<file path="src/rtl/spatz_rsp_collector.sv">
// Response sink for VFU/VLSU/VSLDU: retires one response per cycle, frees its ID
// and queues the matching X-interface result towards the core.
module spatz_rsp_collector #(
   parameter int unsigned NrParallelInstructions = 4,
   parameter int unsigned ResultFifoDepth        = 2,
   localparam int unsigned IdW    = $clog2(NrParallelInstructions),
   localparam int unsigned VfuW   = IdW + 15 + 32 + 5 + 1,
   localparam int unsigned VlsuW  = IdW + 5 + 1,
   localparam int unsigned VslduW = IdW + 10
) (
   input  logic              clk_i,
   input  logic              rst_ni,
   input  logic              issue_valid_i,
   input  logic [IdW-1:0]    issue_id_i,
   input  logic [4:0]        issue_xintf_id_i,
   output logic              id_available_o,
   output logic [IdW-1:0]    next_id_o,
   input  logic              vfu_rsp_valid_i,
   output logic              vfu_rsp_ready_o,
   input  logic [VfuW-1:0]   vfu_rsp_i,
   input  logic              vlsu_rsp_valid_i,
   output logic              vlsu_rsp_ready_o,
   input  logic [VlsuW-1:0]  vlsu_rsp_i,
   input  logic              vsldu_rsp_valid_i,
   output logic              vsldu_rsp_ready_o,
   input  logic [VslduW-1:0] vsldu_rsp_i,
   output logic              retire_valid_o,
   output logic [IdW-1:0]    retire_id_o,
   output logic              result_valid_o,
   input  logic              result_ready_i,
   output logic [4:0]        result_xintf_id_o,
   output logic [31:0]       result_data_o,
   output logic [4:0]        result_rd_o,
   output logic              result_we_o,
   output logic              result_exc_o,
   output logic              err_o
);

   localparam int unsigned PtrW = (ResultFifoDepth > 1) ? $clog2(ResultFifoDepth) : 1;
   localparam int unsigned CntW = $clog2(ResultFifoDepth + 1);
   localparam logic [PtrW-1:0] PtrMax = PtrW'(ResultFifoDepth - 1);
   localparam logic [CntW-1:0] CntFull = CntW'(ResultFifoDepth);

   typedef struct packed {
      logic [4:0]  xid;
      logic [31:0] data;
      logic [4:0]  rd;
      logic        we;
      logic        exc;
   } entry_t;

   // Response field layout (MSB first):
   //   vfu   {id, vs2[4:0], vs1[4:0], vd[4:0], result[31:0], rd[4:0], wb}
   //   vlsu  {id, vd[4:0], exc}
   //   vsldu {id, vd[4:0], vs2[4:0]}
   logic [IdW-1:0] vfu_id, vlsu_id, vsldu_id;
   logic [31:0]    vfu_result;
   logic [4:0]     vfu_rd;
   logic           vfu_wb, vlsu_exc;
   logic           unused_fields;

   assign vfu_id        = vfu_rsp_i[VfuW-1 -: IdW];
   assign vfu_result    = vfu_rsp_i[37:6];
   assign vfu_rd        = vfu_rsp_i[5:1];
   assign vfu_wb        = vfu_rsp_i[0];
   assign vlsu_id       = vlsu_rsp_i[VlsuW-1 -: IdW];
   assign vlsu_exc      = vlsu_rsp_i[0];
   assign vsldu_id      = vsldu_rsp_i[VslduW-1 -: IdW];
   assign unused_fields = ^{vfu_rsp_i[52:38], vlsu_rsp_i[5:1], vsldu_rsp_i[9:0]};

   logic [NrParallelInstructions-1:0] busy_q, busy_d;
   logic [4:0]                        xid_q [NrParallelInstructions];
   logic [4:0]                        xid_d [NrParallelInstructions];
   logic                              err_q, err_d;
   logic                              retire_valid_q, retire_valid_d;
   logic [IdW-1:0]                    retire_id_q, retire_id_d;
   entry_t                            mem_q [ResultFifoDepth];
   logic [PtrW-1:0]                   wptr_q, wptr_d, rptr_q, rptr_d;
   logic [CntW-1:0]                   cnt_q, cnt_d;

   logic           pop, push, can_push, acc, acc_hit, issue_err;
   logic [IdW-1:0] acc_id;
   entry_t         acc_entry;

   function automatic logic [PtrW-1:0] ptr_inc(input logic [PtrW-1:0] p);
      return (p == PtrMax) ? '0 : p + 1'b1;
   endfunction

   always_comb begin
      pop      = result_valid_o & result_ready_i;
      can_push = (cnt_q != CntFull) | pop;

      vfu_rsp_ready_o   = vfu_rsp_valid_i & can_push;
      vlsu_rsp_ready_o  = !vfu_rsp_valid_i & vlsu_rsp_valid_i & can_push;
      vsldu_rsp_ready_o = !vfu_rsp_valid_i & !vlsu_rsp_valid_i & vsldu_rsp_valid_i & can_push;
      acc = vfu_rsp_ready_o | vlsu_rsp_ready_o | vsldu_rsp_ready_o;

      acc_id    = vsldu_id;
      acc_entry = '0;
      if (vfu_rsp_valid_i) begin
         acc_id         = vfu_id;
         acc_entry.data = vfu_wb ? vfu_result : 32'd0;
         acc_entry.rd   = vfu_rd;
         acc_entry.we   = vfu_wb;
      end else if (vlsu_rsp_valid_i) begin
         acc_id        = vlsu_id;
         acc_entry.exc = vlsu_exc;
      end
      acc_entry.xid = xid_q[acc_id];

      acc_hit = acc & busy_q[acc_id];
      push    = acc_hit;

      // A retire and an issue of the same ID in one cycle is legal: clear, then set.
      busy_d = busy_q;
      xid_d  = xid_q;
      if (acc_hit) busy_d[acc_id] = 1'b0;
      issue_err = issue_valid_i & busy_q[issue_id_i] & !(acc_hit & (acc_id == issue_id_i));
      if (issue_valid_i & !issue_err) begin
         busy_d[issue_id_i] = 1'b1;
         xid_d[issue_id_i]  = issue_xintf_id_i;
      end

      err_d          = err_q | issue_err | (acc & !busy_q[acc_id]);
      retire_valid_d = acc_hit;
      retire_id_d    = acc_hit ? acc_id : '0;

      wptr_d = push ? ptr_inc(wptr_q) : wptr_q;
      rptr_d = pop ? ptr_inc(rptr_q) : rptr_q;
      cnt_d  = cnt_q + CntW'(push) - CntW'(pop);
   end

   always_ff @(posedge clk_i) begin
      if (!rst_ni) begin
         busy_q         <= '0;
         err_q          <= 1'b0;
         retire_valid_q <= 1'b0;
         retire_id_q    <= '0;
         wptr_q         <= '0;
         rptr_q         <= '0;
         cnt_q          <= '0;
         for (int i = 0; i < int'(NrParallelInstructions); i++) xid_q[i] <= '0;
         for (int i = 0; i < int'(ResultFifoDepth); i++) mem_q[i] <= '0;
      end else begin
         busy_q         <= busy_d;
         xid_q          <= xid_d;
         err_q          <= err_d;
         retire_valid_q <= retire_valid_d;
         retire_id_q    <= retire_id_d;
         wptr_q         <= wptr_d;
         rptr_q         <= rptr_d;
         cnt_q          <= cnt_d;
         if (push) mem_q[wptr_q] <= acc_entry;
      end
   end

   entry_t head;

   always_comb begin
      id_available_o = ~&busy_q;
      next_id_o      = '0;
      for (int i = int'(NrParallelInstructions) - 1; i >= 0; i--) begin
         if (!busy_q[i]) next_id_o = IdW'(i);
      end
   end

   assign result_valid_o    = (cnt_q != '0);
   assign head              = result_valid_o ? mem_q[rptr_q] : '0;
   assign result_xintf_id_o = head.xid;
   assign result_data_o     = head.data;
   assign result_rd_o       = head.rd;
   assign result_we_o       = head.we;
   assign result_exc_o      = head.exc;
   assign retire_valid_o    = retire_valid_q;
   assign retire_id_o       = retire_id_q;
   assign err_o             = err_q;

endmodule

</file>
<file path="config.mk">
export PLATFORM = asap7
export DESIGN_NAME = spatz_rsp_collector
export DESIGN_NICKNAME = d
export VERILOG_FILES = /design/src/rtl/spatz_rsp_collector.sv
export SDC_FILE = /design/constraint.sdc
export NUM_CORES = 1
export LEC_CHECK = 0
export BUFFER_PORTS_ARGS = -buffer_cell BUFx2_ASAP7_75t_R
export CORE_MARGIN = 1
export CORE_UTILIZATION = 35
export CORNER = BC
export CTS_CLUSTER_SIZE = 24
export DETAILED_ROUTE_END_ITERATION = 10
export PLACE_DENSITY = 0.63
export SYNTH_ARGS = -nofsm -noshare
export SYNTH_HDL_FRONTEND = slang
export SYNTH_SLANG_ARGS = --single-unit
export TNS_END_PERCENT = 5
</file>
<file path="constraint.sdc">
# times in ps, capacitances in fF
create_clock -name clk_i -period 650 [get_ports clk_i]
set_clock_uncertainty 20 [all_clocks]
set_input_delay 130 -clock clk_i [delete_from_list [all_inputs] [get_ports clk_i]]
set_output_delay 130 -clock clk_i [all_outputs]
set_load 5 [all_outputs]
</file>
==> impl_summary.log, run 1 <==
INFO  metric run_status = completed
INFO  metric die-width = 18.1 µm
INFO  metric worstSetupPathType = reg2out
INFO  metric place_ws = 167 ps
INFO  metric synth_warnings = 1
INFO  metric kind_of_start_point_of_the_critical_path = flip-flop
INFO  metric report.final.hold_viol_count = 0
INFO  metric dp_hpwl = 1220 µm
INFO  metric clock_tree_from_tritoncts = built
INFO  metric r2r_end = xid_q[13]
INFO  metric num_io_pins = 144
INFO  metric clk_root_buffer_cell = BUFx4_ASAP7_75t_R
INFO  metric core_area = 256 µm²
INFO  metric wirelength = 1980 µm
INFO  metric cts.sink_count = 121
INFO  metric setup-violations-final = 0
INFO  metric worst_path_cell_chain = BUFx3 > NAND2x1 > OA211x2 > BUFx2
INFO  metric design.die.area = 328 µm²
INFO  metric place.gp.congestion = 0.513
INFO  metric cts_buffers = 17
INFO  metric syn-num-nets = 839
INFO  metric drive_above_1_share = 38.8%
INFO  metric cts.repair.resized = 0
INFO  metric critical_path_capture_point_type = output pin
INFO  metric postCtsHoldBufs = 0
INFO  metric final.setup.worst_slack = 199 ps
INFO  metric synth_cell_type_count = 33
INFO  metric ys_seq_elements = 121
INFO  metric syn_area_per_cell = 0.121 µm²
INFO  metric hold_wc_path_type = reg2reg
INFO  metric final_total_negative_setup_slack = 0 ps
INFO  metric nNetsFinal = 908
INFO  metric insertion_delay = 62 ps
INFO  metric vias_per_instance = 6.96
INFO  metric clk_pin_slew = 12 ps
INFO  metric worst_ir_drop_vdd = 2.27 mV
INFO  metric flow.area_growth_from_synthesis = 13.5%
INFO  metric largest_net_degree_at_the_start_of_global_routing = 76
INFO  metric syn-instance-count = 750
INFO  metric wire_length_of_the_first_global_routing_pass = 3020 µm
INFO  metric h-tree-depth = 4
INFO  metric avgRoutedWirePerCell = 2.08 µm
INFO  metric worst-path-buf-inv = 2
INFO  metric critical-path-max-stage-delay = 113 ps
INFO  metric path_max_fanout = 59
INFO  metric grtUsageTotal = 7.26%
INFO  metric grt_setup_unrepaired = no
INFO  metric start_util = 35.5%
INFO  metric number_of_cells_on_the_worst_reg_to_reg_path = 7
INFO  metric timing.slew.headroom = 31.7%
INFO  metric r2r_start = cnt_q[1]
INFO  metric remaining_drc_errors = 0
INFO  metric maximum_capacitance_violations = 0
INFO  metric power_density = 7630 mW/mm²
INFO  metric design_power_total = 787 µW
INFO  metric critPathRequiredTime = 500 ps
INFO  metric std_cell_rows = 59
INFO  metric chipHeight = 18.1 µm
INFO  metric buffer_ports.inserted = 113
INFO  metric initialDrtViolationCount = 184
INFO  metric clk_buf_depth = 2
INFO  metric path_delay_family = flip-flops
INFO  metric gr-total-overflow = 0
INFO  metric finalCriticalPeriod = 451 ps
INFO  metric post_synth_design_cell_area = 91.0 µm²
INFO  metric via_count = 6610
INFO  metric diodes = 0
INFO  metric finalCritPeriodShare = 69.3%
INFO  metric cp-endpoint = result_data_o[12]
INFO  metric grt_pass1_vias = 5999
INFO  metric critical_path.slowest_cell = DFFHQNx2_ASAP7_75t_R
INFO  metric cts_setup_buffers = 0
INFO  metric drt_pre_antenna_iters = 4
INFO  metric critical_path_depth = 4
INFO  metric slew_of_the_pin_with_the_lowest_slew_margin = 219 ps
INFO  metric ys_seq_area_share = 38.8%
INFO  metric worst_ep_arrival_time = 301 ps
INFO  metric reg2reg_setup_slack = 327 ps
INFO  metric detail-route-antenna-nets = 0
INFO  metric finalMaxSlewViolations = 0
INFO  metric static_power_due_to_leakage = 0.0677 µW
INFO  metric maximum_frequency_from_static_timing_analysis = 2220 MHz
sequential cells by signal (all words and copies together) (netlist names), named ones only:
name,cells
busy_q,4
cnt_q,2
err_o,1
mem_q,88
retire_id_o,2
retire_valid_o,1
rptr_q,1
wptr_q,1
xid_q,20
report_power, final:
group	total [µW]	internal, µW	switching (µW)
Sequential	311	299	12.1
Combinational	121	51.1	69.4
Clock	356	220	136
cells by family after synthesis:
| kind of cell | after synthesis | synth area share (%) |
|---|---|---|
| and+or+nand+nor | 254 | 25.1 |
| buffers and inverters | 191 | 12.5 |
| xor gates and xnor gates | 3 | 0.529 |
| DFF | 121 | 38.8 |
| AOI/OAI and AO/OA | 181 | 23.1 |
placed cells by master, fill, tap and decap left out, types with 2 or more instances in the layout:
master                  n
AND2x2_ASAP7_75t_R     11
AND3x1_ASAP7_75t_R     84
AND5x1_ASAP7_75t_R      2
AO211x2_ASAP7_75t_R     2
AO21x1_ASAP7_75t_R     31
AO32x1_ASAP7_75t_R     20
AO32x2_ASAP7_75t_R     20
AOI211x1_ASAP7_75t_R    4
AOI21x1_ASAP7_75t_R     2
BUFx10_ASAP7_75t_R     16
BUFx12_ASAP7_75t_R      2
BUFx2_ASAP7_75t_R     113
BUFx24_ASAP7_75t_R      2
BUFx3_ASAP7_75t_R       4
DFFHQNx1_ASAP7_75t_R  120
INVx1_ASAP7_75t_R     122
INVx3_ASAP7_75t_R       5
INVx5_ASAP7_75t_R       3
NAND2x1_ASAP7_75t_R    62
NAND3x1_ASAP7_75t_R     2
NOR2x1_ASAP7_75t_R     12
OA211x2_ASAP7_75t_R    80
OA21x2_ASAP7_75t_R     10
OAI21x1_ASAP7_75t_R     6
OAI22x1_ASAP7_75t_R     5
OR2x2_ASAP7_75t_R      41
OR3x1_ASAP7_75t_R      27
OR4x1_ASAP7_75t_R       7
OR5x1_ASAP7_75t_R       3
XNOR2x2_ASAP7_75t_R     3
area by class of cell:
class / count / area, µm²
multi-input cells: 438 / 44.3
well taps: 118 / 3.44
clock inverters: 10 / 1.11
inverters: 123 / 5.42
clock buffers: 22 / 4.83
fillers: 1317 / 153
flip-flops and latches: 121 / 35.3
repair buffers: 118 / 8.85
synthesized netlist by cell type:
| cell type | n | area (µm²) |
|---|---|---|
| BUFx6f_ASAP7_75t_R | 9 | 1.31 |
| INVx4_ASAP7_75t_R | 1 | 0.0875 |
| AND5x1_ASAP7_75t_R | 2 | 0.233 |
| NAND3x1_ASAP7_75t_R | 2 | 0.321 |
| BUFx2_ASAP7_75t_R | 50 | 3.65 |
| OR2x2_ASAP7_75t_R | 41 | 3.59 |
| AND3x4_ASAP7_75t_R | 1 | 0.204 |
| OAI21x1_ASAP7_75t_R | 6 | 0.700 |
| XNOR2x2_ASAP7_75t_R | 3 | 0.481 |
| AO32x1_ASAP7_75t_R | 20 | 2.33 |
| AO211x2_ASAP7_75t_R | 2 | 0.467 |
| NOR2x2_ASAP7_75t_R | 1 | 0.146 |
| OR3x1_ASAP7_75t_R | 27 | 2.36 |
| NOR2x1_ASAP7_75t_R | 12 | 1.05 |
| AOI21x1_ASAP7_75t_R | 2 | 0.233 |
| BUFx12f_ASAP7_75t_R | 1 | 0.262 |
| AO33x2_ASAP7_75t_R | 1 | 0.146 |
| AOI211x1_ASAP7_75t_R | 4 | 0.700 |
| AND3x1_ASAP7_75t_R | 84 | 7.35 |
| DFFHQNx1_ASAP7_75t_R | 121 | 35.3 |
| NAND2x1_ASAP7_75t_R | 62 | 5.42 |
| AND2x2_ASAP7_75t_R | 11 | 0.962 |
| OA21x2_ASAP7_75t_R | 10 | 1.02 |
| BUFx3_ASAP7_75t_R | 6 | 0.525 |
| OR4x1_ASAP7_75t_R | 7 | 0.714 |
| AND3x2_ASAP7_75t_R | 1 | 0.102 |
| INVx1_ASAP7_75t_R | 122 | 5.34 |
| OR5x1_ASAP7_75t_R | 3 | 0.350 |
| OA211x2_ASAP7_75t_R | 80 | 9.33 |
| AO21x1_ASAP7_75t_R | 31 | 2.71 |
| BUFx4f_ASAP7_75t_R | 2 | 0.233 |
| OAI22x1_ASAP7_75t_R | 5 | 0.729 |
| AO32x2_ASAP7_75t_R | 20 | 2.62 |
metal layers:
metal	vias to the layer above	GRT usage (%)	wire length (µm)
M1	2707	-	-
M2	3546	17.0	822
M3	294	14.0	924
M4	63	2.56	174
M5	0	2.02	56
M6	0	0	0
M7	-	0	0
worst min path at each step:
stage / depth (start not counted) / from / slack [ps] / endpoint
2_1_floorplan: 1 / mem_q[0][39] / 16 / mem_q[0][39]
3_3_place_gp: 1 / mem_q[0][43] / 17 / mem_q[0][43]
3_5_place_dp: 1 / mem_q[0][43] / 17 / mem_q[0][43]
4_1_cts: 1 / mem_q[0][43] / 17 / mem_q[0][43]
5_1_grt: 1 / mem_q[0][40] / 18 / mem_q[0][40]
6_report: 1 / mem_q[0][43] / 17 / mem_q[0][43]
through the flow:
step	instances	instance area (µm²)	utilization, %	hold slack (ps)
3_3_place_gp	917	97.0	37.9	16.8
2_1_floorplan	750	91.0	-	15.9
3_5_place_dp	918	97.3	38.0	17.0
5_1_grt	950	103	40.3	18.0
4_1_cts	950	103	40.3	17.3
6_report	950	103	40.3	17.2
No activity file was read; power rests on OpenSTA's default activity.
==> run 2: changes to the inputs <==
PLACE_DENSITY = 0.65   (was 0.63)
clock period = 370 ps   (was 650 ps; I/O delays follow)
==> impl_summary.log, run 2 (synthesized netlist as in run 1, its figures left out) <==
INFO  metric kind_of_start_point_of_the_critical_path = flip-flop
INFO  metric grt_setup_unrepaired = no
INFO  metric n_fill_cell = 1298
INFO  metric mostFrequentLayoutCells = INVx1_ASAP7_75t_R (122), DFFHQNx1_ASAP7_75t_R (120), BUFx2_ASAP7_75t_R (113)
INFO  metric reg2reg_setup_slack = 91 ps
INFO  metric worst_ir_drop_vdd = 3.45 mV
INFO  metric cts.sink_count = 121
INFO  metric comb_power_share = 15.8%
INFO  metric dp_hpwl = 1280 µm
INFO  metric finalCritPeriodShare = 91.7%
INFO  metric critPathRequiredTime = 276 ps
INFO  metric detailroute.wirelength.m4 = 172 µm
INFO  metric worst_hold_startpoint = vfu_rsp_i[9]
INFO  metric gr-total-overflow = 0
INFO  metric via_count = 6721
INFO  metric dpl.cell_count = 935
INFO  metric grt_pass1_vias = 6244
INFO  metric critical_path_capture_point_type = output pin
INFO  metric diodes = 0
INFO  metric run_status = completed
INFO  metric worst_ep_arrival_time = 245 ps
INFO  metric initialDrtViolationCount = 172
INFO  metric top_regs = mem_q x88, xid_q x20, busy_q x4
INFO  metric drive_above_1_share = 40.0%
INFO  metric m2_length = 806 µm
INFO  metric r2r_end = xid_q[17]
INFO  metric postCtsHoldBufs = 0
INFO  metric cts_setup_buffers = 0
INFO  metric path_max_fanout = 47
INFO  metric nNetsFinal = 925
INFO  metric static_power_due_to_leakage = 0.0697 µW
INFO  metric vias_per_instance = 6.95
INFO  metric detail-route-antenna-nets = 0
INFO  metric buffer_ports.inserted = 113
INFO  metric number_of_cells_on_the_worst_reg_to_reg_path = 8
INFO  metric insertion_delay = 62 ps
INFO  metric hold_depth = 2
INFO  metric clock_tree_from_tritoncts = built
INFO  metric final_total_negative_setup_slack = 0 ps
INFO  metric clk_root_buffer_cell = BUFx4_ASAP7_75t_R
INFO  metric timing.slew.headroom = 65.3%
INFO  metric h-tree-depth = 4
INFO  metric power_density = 13200 mW/mm²
INFO  metric layout_commonest_cell = INVx1_ASAP7_75t_R
INFO  metric chipHeight = 18.1 µm
INFO  metric num_io_pins = 144
INFO  metric sw_frac_of_total = 27.3%
INFO  metric hold_slack = 7.68 ps
INFO  metric design.die.area = 328 µm²
INFO  metric setup-violations-final = 0
INFO  metric clk_buf_depth = 2
INFO  metric place.gp.congestion = 0.519
INFO  metric wl_m3 = 891 µm
INFO  metric maximum_capacitance_violations = 0
INFO  metric drt_pre_antenna_iters = 4
INFO  metric cts.repair.resized = 0
INFO  metric hold_wc_path_type = in2reg
INFO  metric finalMaxSlewViolations = 0
INFO  metric hold_end = mem_q[0][10]
INFO  metric remaining_drc_errors = 0
INFO  metric top_register = mem_q
INFO  metric largest_net_degree_at_the_start_of_global_routing = 48
INFO  metric wirelength = 1930 µm
INFO  metric report.final.hold_viol_count = 0
INFO  metric maximum_frequency_from_static_timing_analysis = 2950 MHz
INFO  metric start_util = 35.5%
INFO  metric die-width = 18.1 µm
INFO  metric largest_register_ff_count = 88
INFO  metric core_area = 256 µm²
INFO  metric std_cell_rows = 59
INFO  metric slew_of_the_pin_with_the_lowest_slew_margin = 111 ps
INFO  metric power.share.clock = 45.2%
INFO  metric grtUsageTotal = 7.09%
INFO  metric clk_pin_slew = 12 ps
INFO  metric flow.area_growth_from_synthesis = 15.4%
INFO  metric finish.cell_count_without_fillers = 967
INFO  metric cts_buffers = 17
INFO  metric avgRoutedWirePerCell = 2.00 µm
INFO  metric finalCriticalPeriod = 339 ps
INFO  metric worstSetupPathType = reg2out
INFO  metric power_frac_seq = 39.0%
INFO  metric wire_length_of_the_first_global_routing_pass = 3000 µm
INFO  metric r2r_start = cnt_q[1]
INFO  metric power_report.internal_total = 1010 µW
INFO  metric p_switching = 380 µW
run 2: through the flow:
step / power [µW] / cell area [µm²] / utilization [%] / worst slack (ps)
after global routing: 1430 / 105 / 40.9 / 22.6
after global placement: 778 / 99.0 / 38.6 / 19.4
after CTS: 1400 / 105 / 40.9 / 33.8
after detailed placement: 778 / 99.0 / 38.6 / 19.4
final: 1390 / 105 / 40.9 / 30.5
after floorplan: 741 / 91.0 / - / 57.1
run 2: area by class of cell:
| class | count | area, µm² | share of cell area [%] |
|---|---|---|---|
| clock buffer | 23 | 4.94 | 4.71 |
| clock inverter | 9 | 1.06 | 1.01 |
| inverter | 123 | 5.42 | 5.17 |
| multi-input combinational | 438 | 44.3 | 42.2 |
| sequential | 121 | 35.3 | 33.6 |
| tap | 118 | 3.44 | 3.28 |
| timing repair buffer | 135 | 10.5 | 10.0 |
run 2: power by group through the flow:
stage               Clock (µW)  Sequential, µW  Combinational (µW)
CTS                        635             543                 221
global route               653             544                 230
floorplan                    0             551                 190
global placement             0             558                 219
detailed placement           0             558                 220
finish                     629             543                 219
run 2: how the worst max path moves through the flow:
stage,depth (start not counted),end,slack [ps],from
6_report,4,result_xintf_id_o[1],31,cnt_q[1]
5_1_grt,4,result_xintf_id_o[1],23,cnt_q[0]
4_1_cts,4,result_data_o[20],34,flip-flop
3_5_place_dp,9,xid_q[17],19,vfu_rsp_valid_i
3_3_place_gp,9,xid_q[15],19,vfu_rsp_valid_i
2_1_floorplan,12,mem_q[0][19],57,vfu_rsp_valid_i
run 2: critical path, stage by stage, from the launching register on:
cell and delay (ps):
DFFHQNx1_ASAP7_75t_R 48, NAND2x1_ASAP7_75t_R 8, BUFx3_ASAP7_75t_R 26, OA211x2_ASAP7_75t_R 53, BUFx2_ASAP7_75t_R 21
run 2: metal layers:
| layer | global-route usage [%] | share of wire [%] |
|---|---|---|
| M3 | 13.8 | 46 |
| M4 | 2.18 | 8.9 |
| M5 | 2.18 | 3.1 |
| M6 | 0 | 0 |
| M2 | 16.6 | 42 |
| M7 | 0 | 0 |
==> run 3: changes to the inputs <==
CORE_ASPECT_RATIO = 1.2   (was unset)
CTS_BUF_LIST = BUFx8_ASAP7_75t_R   (was unset)
==> impl_summary.log, run 3 (synthesized netlist as in run 1, its figures left out) <==
INFO  metric maximum_frequency_from_static_timing_analysis = 3190 MHz
INFO  metric cts.repair.resized = 0
INFO  metric maximum_capacitance_violations = 0
INFO  metric worst_ir_drop_vdd = 3.31 mV
INFO  metric clk_buf_depth = 2
INFO  metric postCtsHoldBufs = 0
INFO  metric gr-total-overflow = 0
INFO  metric insertion_delay = 48 ps
INFO  metric critical_path_capture_point_type = output pin
INFO  metric remaining_drc_errors = 0
INFO  metric r2r_end = xid_q[13]
INFO  metric die-width = 16.7 µm
INFO  metric largest_register_ff_count = 88
INFO  metric top_regs = mem_q x88, xid_q x20, busy_q x4
INFO  metric critPathRequiredTime = 276 ps
INFO  metric core_area = 258 µm²
INFO  metric chipHeight = 19.7 µm
INFO  metric worst_ep_arrival_time = 219 ps
INFO  metric mostFrequentLayoutCells = INVx1_ASAP7_75t_R (122), DFFHQNx1_ASAP7_75t_R (120), BUFx2_ASAP7_75t_R (113)
INFO  metric r2r_start = busy_q[1]
INFO  metric power_density = 12000 mW/mm²
INFO  metric n_fill_cell = 1273
INFO  metric buffer_ports.inserted = 113
INFO  metric report.final.hold_viol_count = 0
INFO  metric cts_buffers = 17
INFO  metric multiInputGateArea = 44.3 µm²
INFO  metric kind_of_start_point_of_the_critical_path = flip-flop
INFO  metric initialDrtViolationCount = 279
INFO  metric wirelength = 1910 µm
INFO  metric slew_of_the_pin_with_the_lowest_slew_margin = 168 ps
INFO  metric wire_length_of_the_first_global_routing_pass = 2970 µm
INFO  metric finalMaxSlewViolations = 0
INFO  metric vias_per_instance = 6.81
INFO  metric final_total_negative_setup_slack = 0 ps
INFO  metric finalCritPeriodShare = 84.7%
INFO  metric clock_tree_from_tritoncts = built
INFO  metric path_max_fanout = 26
INFO  metric finish.cell_count_without_fillers = 976
INFO  metric via_count = 6644
INFO  metric timing.slew.headroom = 47.4%
INFO  metric top_register = mem_q
INFO  metric layout_commonest_cell = INVx1_ASAP7_75t_R
INFO  metric grtUsageTotal = 7.02%
INFO  metric clk_pin_slew = 13 ps
INFO  metric finalCriticalPeriod = 313 ps
INFO  metric diodes = 0
INFO  metric avgRoutedWirePerCell = 1.95 µm
INFO  metric cts_setup_buffers = 0
INFO  metric seq_area = 35.3 µm²
INFO  metric largest_net_degree_at_the_start_of_global_routing = 75
INFO  metric setup-violations-final = 0
INFO  metric worstSetupPathType = reg2out
INFO  metric num_io_pins = 144
INFO  metric reg2reg_setup_slack = 83 ps
INFO  metric dpl.cell_count = 944
INFO  metric hold_wc_path_type = reg2reg
INFO  metric clk_root_buffer_cell = BUFx8_ASAP7_75t_R
INFO  metric h-tree-depth = 4
INFO  metric number_of_cells_on_the_worst_reg_to_reg_path = 7
INFO  metric drive_above_1_share = 39.8%
INFO  metric place.gp.congestion = 0.522
INFO  metric run_status = completed
INFO  metric flow.area_growth_from_synthesis = 15.3%
INFO  metric static_power_due_to_leakage = 0.0678 µW
INFO  metric grt_setup_unrepaired = no
INFO  metric std_cell_rows = 65
INFO  metric drt_pre_antenna_iters = 4
INFO  metric design.die.area = 329 µm²
INFO  metric start_util = 35.3%
INFO  metric grt_pass1_vias = 6147
INFO  metric cts.sink_count = 121
INFO  metric detail-route-antenna-nets = 0
INFO  metric nNetsFinal = 922
INFO  metric cp-endpoint = result_data_o[20]
INFO  metric dp_hpwl = 1280 µm
## run 3: layout make-up
cell class / count / area share (%)
sequential: 121 / 33.7
multi-input combinational: 438 / 42.2
clock inverter: 15 / 2.75
clock buffer: 17 / 2.84
inverter: 123 / 5.17
tap: 130 / 3.62
timing repair buffer: 132 / 9.72
## run 3: worst min path at each step
stage,start,endpoint,slack (ps),cells past startpoint
final,mem_q[0][43],mem_q[0][43],17,1
after global routing,mem_q[0][39],mem_q[0][39],18,1
after CTS,mem_q[0][39],mem_q[0][39],17,1
after detailed placement,mem_q[0][39],mem_q[0][39],17,1
after global placement,mem_q[0][43],mem_q[0][43],17,1
after floorplan,mem_q[0][39],mem_q[0][39],16,1
## run 3: metal layers
metal | up-vias | share of wire [%] | global-route usage, % | wire, µm
M2 | 3489 | 39 | 15.3 | 751
M6 | 0 | 0 | 0 | 0
M5 | 0 | 3.1 | 2.22 | 60
M1 | 2735 | - | - | -
M7 | - | 0 | 0 | 0
M4 | 71 | 8.0 | 2.05 | 152
M3 | 349 | 49 | 14.5 | 943
## run 3: power by group
part | internal (µW) | leakage, µW | switching (µW)
Sequential | 524 | 0.0199 | 15.5
Combinational | 90.9 | 0.0439 | 128
Clock | 242 | 0.00391 | 254
## run 3: worst max-delay path, stage by stage (launching register included)
cell and delay [ps]:
DFFHQNx2_ASAP7_75t_R 65, BUFx3_ASAP7_75t_R 37, NAND2x1_ASAP7_75t_R 9, OA211x2_ASAP7_75t_R 28, BUFx2_ASAP7_75t_R 20
## run 3: stage by stage
step	setup WS (ps)	util, %	total power (µW)	hold slack, ps	area [µm²]
global route	47.1	40.7	1290	18.0	105
finish	56.5	40.7	1250	17.0	105
global placement	23.2	38.4	775	16.7	99.0
CTS	54.1	40.7	1260	17.2	105
detailed placement	23.4	38.4	776	17.0	99.0
floorplan	57.1	-	741	15.9	91.0
